$ cat config.mk
export PLATFORM = ihp-sg13g2
export DESIGN_NAME = serial_add_ctrl
export DESIGN_NICKNAME = d
export VERILOG_FILES = /design/src/rtl/serial_add_pkg.sv /design/src/rtl/fa.sv /design/src/rtl/serial_add_ctrl.sv
export SDC_FILE = /design/constraint.sdc
export NUM_CORES = 1
export LEC_CHECK = 0
export BUFFER_PORTS_ARGS = -buffer_cell sg13g2_buf_2
export CAP_MARGIN = 20
export CELL_PAD_IN_SITES_DETAIL_PLACEMENT = 1
export CELL_PAD_IN_SITES_GLOBAL_PLACEMENT = 2
export CORE_ASPECT_RATIO = 0.6
export CORE_MARGIN = 30
export CORE_UTILIZATION = 42
export CTS_BUF_LIST = sg13g2_buf_8
export DETAILED_ROUTE_END_ITERATION = 8
export GPL_TIMING_DRIVEN = 0
export PLACE_DENSITY_LB_ADDON = 0.05
export RECOVER_POWER = 25
export SLEW_MARGIN = 10
export SYNTH_ARGS = -nofsm -noshare
export SYNTH_HDL_FRONTEND = slang
export SYNTH_SLANG_ARGS = --single-unit
$ cat constraint.sdc
create_clock -name clk -period 1.13 [get_ports clk]
set_input_delay 0.1695 -clock clk [delete_from_list [all_inputs] [get_ports clk]]
set_output_delay 0.1695 -clock clk [all_outputs]
set_load 0.05 [all_outputs]
$ cat src/rtl/serial_add_pkg.sv
// serial_add_pkg: state encodings and default width shared by the serial adder files
package serial_add_pkg;
    localparam logic [1:0] ST_IDLE  = 2'd0;
    localparam logic [1:0] ST_SHIFT = 2'd1;
    localparam logic [1:0] ST_DONE  = 2'd2;
    localparam int SERIAL_ADD_W_DEF = 8;
endpackage

$ cat src/rtl/fa.sv
// fa: single-bit full adder, the shared bit-slice of the serial adder
module fa (
    input  logic a,
    input  logic b,
    input  logic ci,
    output logic s,
    output logic co
);
    assign s  = a ^ b ^ ci;
    assign co = (a & b) | (ci & (a ^ b));
endmodule

$ cat src/rtl/serial_add_ctrl.sv
// serial_add_ctrl: bit-serial adder controller stepping one fa LSB-first per clock
// Define SERIAL_ADD_OVF_EN to add the registered signed-overflow output ovf.
module serial_add_ctrl
    import serial_add_pkg::*;
#(
    parameter int WIDTH = SERIAL_ADD_W_DEF
) (
    input  logic             clk,
    input  logic             rst,
    input  logic             start,
    input  logic [WIDTH-1:0] a,
    input  logic [WIDTH-1:0] b,
    input  logic             cin,
    output logic             busy,
    output logic             done,
    output logic [WIDTH-1:0] sum,
    output logic             cout
`ifdef SERIAL_ADD_OVF_EN
    ,
    output logic             ovf
`endif
);
    localparam int CW = (WIDTH > 1) ? $clog2(WIDTH) : 1;
    localparam logic [CW-1:0] CNT_LAST = CW'(WIDTH - 1);

    logic [1:0]       state_q, state_d;
    logic [WIDTH-1:0] a_sr_q, a_sr_d, b_sr_q, b_sr_d, ps_q, ps_d, sum_q, sum_d;
    logic [CW-1:0]    cnt_q, cnt_d;
    logic             carry_q, carry_d, cout_q, cout_d;
    logic             fa_s, fa_co, accept, last;

    fa u_fa (
        .a  (a_sr_q[0]),
        .b  (b_sr_q[0]),
        .ci (carry_q),
        .s  (fa_s),
        .co (fa_co)
    );

    assign accept = start && (state_q == ST_IDLE || state_q == ST_DONE);
    assign last   = cnt_q == CNT_LAST;

    always_comb begin
        state_d = state_q;
        a_sr_d  = a_sr_q;
        b_sr_d  = b_sr_q;
        ps_d    = ps_q;
        sum_d   = sum_q;
        cnt_d   = cnt_q;
        carry_d = carry_q;
        cout_d  = cout_q;
        if (state_q == ST_SHIFT) begin
            // widening by one bit keeps the shift-in legal for WIDTH=1
            ps_d    = WIDTH'({fa_s, ps_q} >> 1);
            a_sr_d  = a_sr_q >> 1;
            b_sr_d  = b_sr_q >> 1;
            carry_d = fa_co;
            cnt_d   = cnt_q + 1'b1;
            if (last) begin
                sum_d   = ps_d;
                cout_d  = fa_co;
                state_d = ST_DONE;
            end
        end else if (accept) begin
            a_sr_d  = a;
            b_sr_d  = b;
            carry_d = cin;
            cnt_d   = '0;
            state_d = ST_SHIFT;
        end else begin
            state_d = ST_IDLE;
        end
    end

    always_ff @(posedge clk or posedge rst) begin
        if (rst) begin
            state_q <= ST_IDLE;
            a_sr_q  <= '0;
            b_sr_q  <= '0;
            ps_q    <= '0;
            sum_q   <= '0;
            cnt_q   <= '0;
            carry_q <= 1'b0;
            cout_q  <= 1'b0;
        end else begin
            state_q <= state_d;
            a_sr_q  <= a_sr_d;
            b_sr_q  <= b_sr_d;
            ps_q    <= ps_d;
            sum_q   <= sum_d;
            cnt_q   <= cnt_d;
            carry_q <= carry_d;
            cout_q  <= cout_d;
        end
    end

`ifdef SERIAL_ADD_OVF_EN
    logic ovf_q, ovf_d;
    // carry_q on the last SHIFT cycle is the carry into the MSB
    assign ovf_d = (state_q == ST_SHIFT && last) ? (carry_q ^ fa_co) : ovf_q;
    always_ff @(posedge clk or posedge rst) begin
        if (rst) ovf_q <= 1'b0;
        else     ovf_q <= ovf_d;
    end
    assign ovf = ovf_q;
`endif

    assign busy = state_q == ST_SHIFT;
    assign done = state_q == ST_DONE;
    assign sum  = sum_q;
    assign cout = cout_q;
endmodule

==> impl_metrics.tcl, run 1 <==
set metrics [dict create \
    status "finished clean" \
    numCtsBuffers 9 \
    cts-root-buf "buf_8" \
    period_needed_ns 1.058 \
    fillers 431 \
    dieArea_um2 21620 \
    grt_usage_pct 4.010 \
    critPathBufInv 5 \
    min_path_type "input pin to flop" \
    detail-route-antenna-nets 0 \
    drt_pass1_iterations 4 \
    max_freq_mhz 945.1 \
    num_antenna_cells 0 \
    worst-path-max-fanout 8 \
    finalSetupViolCount 0 \
    worst_pin_slew_ns 0.2613 \
    fin_area_um2 3720 \
    yosys.area.top_type "dfrbpq_1" \
    finalWorstSetupSlack_ns 0.07192 \
    whs_path_depth 3 \
    drive_above_1_share_pct 28.81 \
    grtUsagemetal3_pct 6.448 \
    tap_cells 0 \
    core_um2 7094 \
    drv_fanout 0 \
    synth_area_leaders "dfrbpq_1 60%, mux2_1 27%, nand3_1 1.8%, o21ai_1 1.5%, inv_16 1.1%" \
    syn-cell-area_um2 3097 \
    p_leak_nw 223.0 \
    use_metal4_pct 0 \
    syn_area_per_cell_um2 25.18 \
    wl_um 5904 \
    cts_hold_buf 0 \
    fin_hold_ws_ns 0.1761 \
    grt_max_degree 9 \
    ys_seq_elements 38 \
    slowest_delay_ns 0.17 \
    use_metal2_pct 9.977 \
    start_kind "flop" \
    yosys.cell_types.count 22 \
    max_slew_margin_pct 89.58 \
    syn_inst 123 \
    critPathArrivalTime_ns 1.11 \
    gp_congestion 0.4802 \
    cellPowerDensity_nw_per_um2 1491 \
    cts_sinks 38 \
    fin_tns_setup_ns 0 \
    tritoncts "built" \
    synth_nets 143 \
    ios 31 \
    critPathRequiredTime_ns 1.18 \
    viasPerCell 6.119 \
    htree_num_levels 3 \
    grt.busiest_layer "Metal2" \
    portBuffers 30 \
    grt_overflow_total 0 \
    grt_pass1_wl_um 9021 \
    fin_nets 197 \
    postPlaceCellArea_um2 3456 \
    drv_slew 0 \
    cts_buffer_depth 2 \
    grt_antenna_before_repair 0 \
    die_w_um 170.9 \
    finClkSkew_ns 0.002090 \
    drt-wirelength-per-cell_um 33.36 \
    drt_iter0_drc 54 \
    drc 0 \
    min_period_over_period_pct 93.64 \
    rsz0062_at_grt "false" \
    dp_hpwl_um 4564 \
    cap_violations 0 \
    place_ws_ns -0.2560 \
    hold_viol 0 \
    rr_worst_depth 8 \
    synthTopCellsByCount "46 x mux2_1, 38 x dfrbpq_1, 6 x nand3_1, 5 x inv_1, 5 x o21ai_1" \
    finalPower_mw 5.546 \
    end_kind "flop" \
    synthDominantCellAreaShare_pct 60.11 \
    fp-row-count 17 \
    clkLatencyLatePin_ns 0.17 \
    path_depth 8 \
    synth_warnings 1 \
    initial_utilization_pct 43.66 \
    path_class "flop to flop" \
    area_growth_pct 20.09 \
    clkSlewWorstSetupHoldPaths_ns 0.03 \
    grt_pass1_vias 1257 \
    irDropWorstVdd_v 0.008358 \
    synthFlopType "dfrbpq_1" \
    synth.most_common_cell "mux2_1" \
    worst_path_dominant_cell_family "buffers and inverters" \
    crit_chain "nand2b_2 > buf_8 > inv_16 > buf_8 > nand4_1 > buf_4 > buf_4 > mux2_1" \
    num_vias 1083 \
    die_h_um 126.5 \
    cp_slowest_cell "dfrbpq_1" \
    synth_seq_area_share_pct 60.11 \
]
-- logic make-up (layout without fill, tap and decap cells) --
logic type,after synthesis,count (layout),synth area share [%]
mux,46,46,26.95
buf+inv,12,66,4.335
xor+xnor,2,2,0.9373
compound gates,7,7,2.168
simple gates,18,18,5.507
flops,38,38,60.11
-- cell type report --
| class | instances | area (µm²) | area share [%] |
|---|---|---|---|
| multi-input combinational | 73 | 1107 | 29.76 |
| inverter | 6 | 61.69 | 1.659 |
| clock inverter | 2 | 10.89 | 0.2927 |
| timing repair buffer | 43 | 391.9 | 10.54 |
| sequential | 38 | 1863 | 50.10 |
| buffer | 6 | 72.58 | 1.951 |
| clock buffer | 9 | 212.3 | 5.707 |
-- registers in the layout (all words and copies together) (netlist names) --
signal,count
cout,1
state_q,2
sum,8
carry_q,1
a_sr_q,8
b_sr_q,8
cnt_q,3
ps_q,7
-- where the power goes --
| group | internal, mW | switching [mW] |
|---|---|---|
| clock | 0.589 | 0.352 |
| sequential | 2.62 | 0.240 |
| combinational | 0.927 | 0.815 |
-- path summary, 6_finish.rpt --
path	end	from	slack, ns
max in group asynchronous	ps_q[6]	rst	0.26
setup reg to reg	sum[2]	state_q[1]	0.07
hold / removal	b_sr_q[7]	b[7]	0.18
min in group asynchronous	state_q[1]	rst	0.35
hold reg to reg	a_sr_q[7]	a_sr_q[7]	0.30
setup / recovery	sum[2]	state_q[1]	0.07
-- worst register-to-register path, stage delays in order, from the launching register on --
cell	delay, ns
dfrbpq_1	0.17
nand2b_2	0.11
buf_8	0.10
inv_16	0.03
buf_8	0.08
nand4_1	0.09
buf_4	0.11
buf_4	0.10
mux2_1	0.15
-- per-layer routing --
metal   wire length (µm)  share of wire [%]
Metal3              2611                 44
Metal5                 0                  0
Metal2              3280                 56
Metal4                12               0.20
-- what timing repair did --
item | CTS | global route
setup buffers | 1 | 0
setup endpoints to repair | 14 | 16
hold endpoints to repair | 0 | 0
resized for setup | 5 | 3
pin swaps | 1 | 0
-- cells in the final DEF, fill, tap and decap left out, drive strengths merged --
cell	count
buf	58
dfrbpq	38
inv	8
or3	1
a21oi	1
nor2b	2
xnor2	2
nor3	1
nand2b	2
mux2	46
a21o	1
nor2	2
nand3	6
nand2	2
and3	1
o21ai	5
nand4	1
-- stage by stage --
stage,instances,utilization [%]
finish,177,52.43
global route,177,52.43
CTS,177,52.20
detailed placement,165,48.72
global placement,153,47.49
floorplan,123,-
Power figures use the tool's default switching activity.
==> run 2: changes to the inputs <==
Settings changed: CORE_UTILIZATION 42 to 41, CTS_BUF_LIST sg13g2_buf_8 to default, PLACE_DENSITY from default to 0.77, PLACE_DENSITY_LB_ADDON 0.05 to default, SYNTH_HIERARCHICAL from default to 1.
==> run 2 against run 1 <==
Die area up 2.9%. Global-route usage shrank 0.55 points. Critical path depth down 2. Synthesized cell count shrank 1.6%. Fmax up 0.69%. Clock power decreased by 37%. Non-clock buffer count down 1. Wire length down 7.2%. Setup slack improved by 0.0072 ns. Utilization is 2.1 points lower. Design area decreased by 1.4%. Critical path type unchanged. Critical endpoint is now a_sr_q[1].
==> impl_metrics.tcl, run 2 <==
set metrics [dict create \
    synth_warnings 4 \
    wl_um 5478 \
    portBuffers 30 \
    drt_pass1_iterations 3 \
    drt-wirelength-per-cell_um 31.66 \
    numCtsBuffers 9 \
    ios 31 \
    core_um2 7279 \
    cts_sinks 38 \
    worst_pin_slew_ns 0.2303 \
    worst-path-max-fanout 8 \
    grt_pass1_wl_um 8143 \
    drt_iter0_drc 30 \
    path_depth 6 \
    syn_inst 121 \
    grt_overflow_total 0 \
    period_needed_ns 1.051 \
    irDropWorstVdd_v 0.01659 \
    critPathRequiredTime_ns 1.24 \
    cts_buffer_depth 2 \
    clkLatencyLatePin_ns 0.23 \
    cts-root-buf "buf_4" \
    synth_nets 141 \
    area_growth_pct 15.62 \
    yosys.area.top_type "dfrbpq_1" \
    synthFlopType "dfrbpq_1" \
    r2r_start "state_q[0]" \
    grt_antenna_before_repair 0 \
    synthTopCellsByCount "45 x mux2_1, 38 x dfrbpq_1, 4 x inv_1, 4 x nand3_1" \
    critPathArrivalTime_ns 1.16 \
    final_common_cell "mux2_1" \
    grt_max_degree 9 \
    min_path_type "input pin to flop" \
    cellPowerDensity_nw_per_um2 1408 \
    drive_above_1_share_pct 30.64 \
    clkSlewWorstSetupHoldPaths_ns 0.04 \
    synth.most_common_cell "mux2_1" \
    cp_slowest_cell "dfrbpq_1" \
    syn_area_per_cell_um2 26.21 \
    fp-row-count 17 \
    worst_path_dominant_cell_family "buffers and inverters" \
    cpMostUsedCell "mux2_1" \
    final-seq-area_um2 1862 \
    htree_num_levels 3 \
    grt_pass1_vias 1175 \
    num_antenna_cells 0 \
    syn-cell-area_um2 3172 \
    initial_utilization_pct 43.57 \
    post_cts_resized 1 \
    postPlaceCellArea_um2 3524 \
    fin_tns_setup_ns 0 \
    critPathBufInv 3 \
    tritoncts "built" \
    tap_cells 0 \
    detail-route-antenna-nets 0 \
    ys_seq_elements 38 \
    finalSetupViolCount 0 \
    grt_usage_pct 3.464 \
    worstHoldStart "a[7]" \
    die_w_um 173.5 \
    synth_seq_area_share_pct 58.70 \
    num_vias 1016 \
    drv_slew 0 \
    status "finished clean" \
    yosys.cell_types.count 21 \
    p_leak_nw 238.2 \
    dp_hpwl_um 4389 \
    dpl.cell_count 162 \
    fillers 440 \
    rrSetupSlack_ns 0.08 \
    multi_input_area_um2 1101 \
    viasPerCell 5.873 \
    instances_no_fill 173 \
    rr_worst_depth 6 \
    finClkSkew_ns 0.006483 \
    fin_nets 193 \
    end_kind "flop" \
    finalPower_mw 5.165 \
    hold_viol 0 \
    synthDominantCellAreaShare_pct 58.70 \
    cts_hold_buf 0 \
    final_cell_mix "45 x mux2_1, 38 x dfrbpq_1, 32 x buf_2" \
    drv_fanout 0 \
    rsz0062_at_grt "false" \
    whs_path_depth 3 \
    path_class "flop to flop" \
    hold_end "a_sr_q[7]" \
    die_h_um 128.1 \
    synth_area_leaders "dfrbpq_1 59%, mux2_1 26%, buf_16 2.9%, mux2_2 1.9%, buf_8 1.5%" \
    slowest_delay_ns 0.20 \
    start_kind "flop" \
    gp_congestion 0.4910 \
    post_cts.repair.setup_buffers 0 \
    fin_area_um2 3667 \
    fin_hold_ws_ns 0.1184 \
    dieArea_um2 22240 \
    drc 0 \
    max_slew_margin_pct 90.82 \
    cap_violations 0 \
    regToRegEndpoint "a_sr_q[1]" \
    min_period_over_period_pct 93.00 \
    max_freq_mhz 951.6 \
    crit_chain "nand2b_2 > buf_8 > buf_16 > buf_1 > mux2_1 > mux2_1" \
]
## run 2: worst min-delay path, delay by kind of cell
family                 cells  cell delay, ns
buffers and inverters      2            0.09
AOI/OAI and AO/OA          1            0.05
## run 2: stage by stage
step	util, %	setup slack (ns)
4_1_cts	50.37	0.05424
5_1_grt	50.37	0.02601
3_3_place_gp	47.31	-0.2040
3_5_place_dp	48.40	-0.03681
2_1_floorplan	-	0.09177
6_report	50.37	0.07912
## run 2: cells by family after synthesis
group | count (synthesis) | synth area share [%]
AOI/OAI and AO/OA | 6 | 1.945
xor gates and xnor gates | 2 | 0.9153
buffers and inverters | 12 | 6.579
DFF | 38 | 58.70
muxes | 48 | 27.63
and+or+nand+nor | 15 | 4.233
## run 2: worst max-delay path by stage
stage	start	end
after floorplan	rst	a_sr_q[0]
after global placement	rst	b_sr_q[2]
after detailed placement	state_q[0]	a_sr_q[3]
after CTS	state_q[0]	sum[4]
after global routing	state_q[1]	a_sr_q[5]
final	state_q[0]	a_sr_q[1]
## run 2: final cells by class
| class | instances | share of cell area (%) |
|---|---|---|
| flip-flops and latches | 38 | 50.77 |
| plain buffers | 7 | 4.800 |
| clock buffers | 9 | 3.563 |
| multi-input cells | 71 | 30.03 |
| inverters | 5 | 0.8906 |
| clock inverters | 2 | 0.2969 |
| repair buffers | 41 | 9.649 |
## run 2: power breakdown
part | total, mW | switching, mW | internal (mW)
clock | 0.595 | 0.298 | 0.297
sequential | 2.84 | 0.217 | 2.62
combinational | 1.73 | 0.766 | 0.967
total | 5.16 | 1.28 | 3.88
## run 2: metal layers
metal	track usage, %	routed length, µm	vias up
Metal5	0	0	-
Metal4	0	6	0
Metal3	5.863	2583	4
Metal2	8.301	2888	455
Metal1	-	-	557
==> run 3: changes to the inputs <==
Settings changed: BUFFER_PORTS_ARGS -buffer_cell sg13g2_buf_2 to default, CORE_UTILIZATION 41 to 45, DONT_BUFFER_PORTS from default to 1, PLACE_DENSITY 0.77 to 0.76.
==> run 3 against run 2 <==
Wire length is 4.8% lower. Global-route usage increased by 0.16 points. Largest power group unchanged. Combinational power decreased by 21%. Sequential share of layout area up 4.0 points. Power is 2.3% lower. Flip-flop and latch count unchanged. Via count shrank 7.4%.
==> impl_metrics.tcl, run 3 (same netlist as run 2, synthesis figures left out) <==
set metrics [dict create \
    start_kind "flop" \
    place_ws_ns 0.003249 \
    cts_hold_buf 0 \
    dieArea_um2 21050 \
    fin_hold_ws_ns 0.06185 \
    final_cell_mix "45 x mux2_1, 38 x dfrbpq_1, 11 x buf_4" \
    crit_path_start "state_q[0]" \
    grt_pass1_wl_um 8035 \
    grt_usage_pct 3.625 \
    drive_above_1_share_pct 16.78 \
    numCtsBuffers 9 \
    rr_worst_depth 6 \
    p_comb_share_pct 27.0 \
    fp-row-count 17 \
    min_period_over_period_pct 91.96 \
    tritoncts "built" \
    finClkSkew_ns 0.005171 \
    multi_input_area_um2 1101 \
    grt_pass1_vias 1105 \
    drv_fanout 0 \
    cts-root-buf "buf_4" \
    rrSetupSlack_ns 0.09 \
    wl_um 5213 \
    area_growth_pct 7.094 \
    crit_chain "nand2b_2 > buf_8 > buf_16 > buf_1 > mux2_1 > mux2_1" \
    drt_iter0_drc 32 \
    min_path_type "input pin to flop" \
    finalWorstSetupSlack_ns 0.09080 \
    initial_utilization_pct 45.70 \
    hold_viol 0 \
    die_h_um 125.0 \
    period_needed_ns 1.039 \
    critPathBufInv 3 \
    critPathRequiredTime_ns 1.24 \
    cellPowerDensity_nw_per_um2 1486 \
    path_depth 6 \
    finalSetupViolCount 0 \
    max_freq_mhz 962.3 \
    clkLatencyLatePin_ns 0.23 \
    worst_pin_slew_ns 0.4604 \
    worst_path_dominant_cell_family "buffers and inverters" \
    tap_cells 0 \
    drv_slew 0 \
    cp_slowest_cell "mux2_1" \
    fin_nets 163 \
    max_slew_margin_pct 81.64 \
    slowest_delay_ns 0.20 \
    cts_buffer_depth 2 \
    r2r_start "state_q[0]" \
    end_kind "flop" \
    num_antenna_cells 0 \
    swShare_pct 24.97 \
    cpMostUsedCell "mux2_1" \
    crit_end "a_sr_q[1]" \
    portBuffers 0 \
    switchingPower_mw 1.260 \
    grt_antenna_before_repair 0 \
    postPlaceCellArea_um2 3251 \
    clkSlewWorstSetupHoldPaths_ns 0.04 \
    gp_congestion 0.4837 \
    critPathArrivalTime_ns 1.15 \
    irDropWorstVdd_v 0.01012 \
    rsz0062_at_grt "false" \
    final_util_pct 48.94 \
    regToRegEndpoint "a_sr_q[1]" \
    final_common_cell "mux2_1" \
    path_class "flop to flop" \
    htree_num_levels 3 \
    status "finished clean" \
    die_w_um 168.4 \
    num_vias 941 \
    viasPerCell 6.580 \
    worst-path-max-fanout 8 \
    drc 0 \
    grt_overflow_total 0 \
    fillers 412 \
    clock_power_share_pct 11.9 \
    drt_pass1_iterations 3 \
    drt-wirelength-per-cell_um 36.45 \
    dp_hpwl_um 4130 \
    power.internal_mw 3.786 \
    grt_max_degree 9 \
    detail-route-antenna-nets 0 \
    core_um2 6940 \
    final-seq-area_um2 1862 \
    fin_area_um2 3397 \
    cts_sinks 38 \
    fin_tns_setup_ns 0 \
    cap_violations 0 \
    p_leak_nw 232.7 \
    ios 31 \
    pwr-share-seq_pct 61.2 \
]
[run 3: cell count changes in the layout (fill, tap and decap cells not counted), sizes merged]
cell / delta
buf: -30
[run 3: cell type report]
type / count / share of cell area (%)
clock inverter: 2 / 0.3205
timing repair buffer: 11 / 2.457
clock buffer: 9 / 3.846
sequential: 38 / 54.81
multi-input combinational: 71 / 32.43
buffer: 7 / 5.182
inverter: 5 / 0.9615
[run 3: worst reg2reg max path, delay by kind of cell (launching register included)]
kind                   cells  stage delay (ns)
buffers and inverters      3             0.33
multiplexers               2             0.31
flip-flops                 1             0.19
AND/OR/NAND/NOR            1             0.10
[run 3: how the worst min path moves through the flow]
stage,depth (start not counted),slack [ns],endpoint,startpoint
CTS,2,0.06,a_sr_q[7],a[7]
global route,2,0.05,b_sr_q[7],b[7]
finish,2,0.06,a_sr_q[7],a[7]
global placement,2,0.28,a_sr_q[7],a_sr_q[7]
floorplan,2,0.27,a_sr_q[7],a_sr_q[7]
detailed placement,2,0.30,a_sr_q[7],a_sr_q[7]
[run 3: metrics by stage]
step	power [mW]	std cells
2_1_floorplan	4.200	121
3_3_place_gp	4.408	121
3_5_place_dp	4.501	132
4_1_cts	5.104	143
5_1_grt	5.294	143
6_report	5.046	143
[run 3: per-layer routing]
| metal | track usage (%) | vias to the layer above | wire length (µm) |
|---|---|---|---|
| Metal1 | - | 496 | - |
| Metal2 | 8.441 | 441 | 2745 |
| Metal3 | 6.288 | 4 | 2455 |
| Metal5 | 0 | - | 0 |
| Metal4 | 0 | 0 | 13 |
[run 3: what timing repair did]
item,CTS,global route
cloned,0,0
setup buffers,0,0
setup endpoints to repair,4,3
hold endpoints to repair,0,0
gates resized for setup,1,1
pin swaps,0,0
[run 3: power by group through the flow]
stage / Combinational [mW] / Sequential [mW] / Clock (mW)
finish: 1.36 / 3.09 / 0.598
floorplan: 1.18 / 3.02 / 0
global route: 1.47 / 3.16 / 0.665
global placement: 1.29 / 3.11 / 0
CTS: 1.38 / 3.11 / 0.611
detailed placement: 1.37 / 3.13 / 0
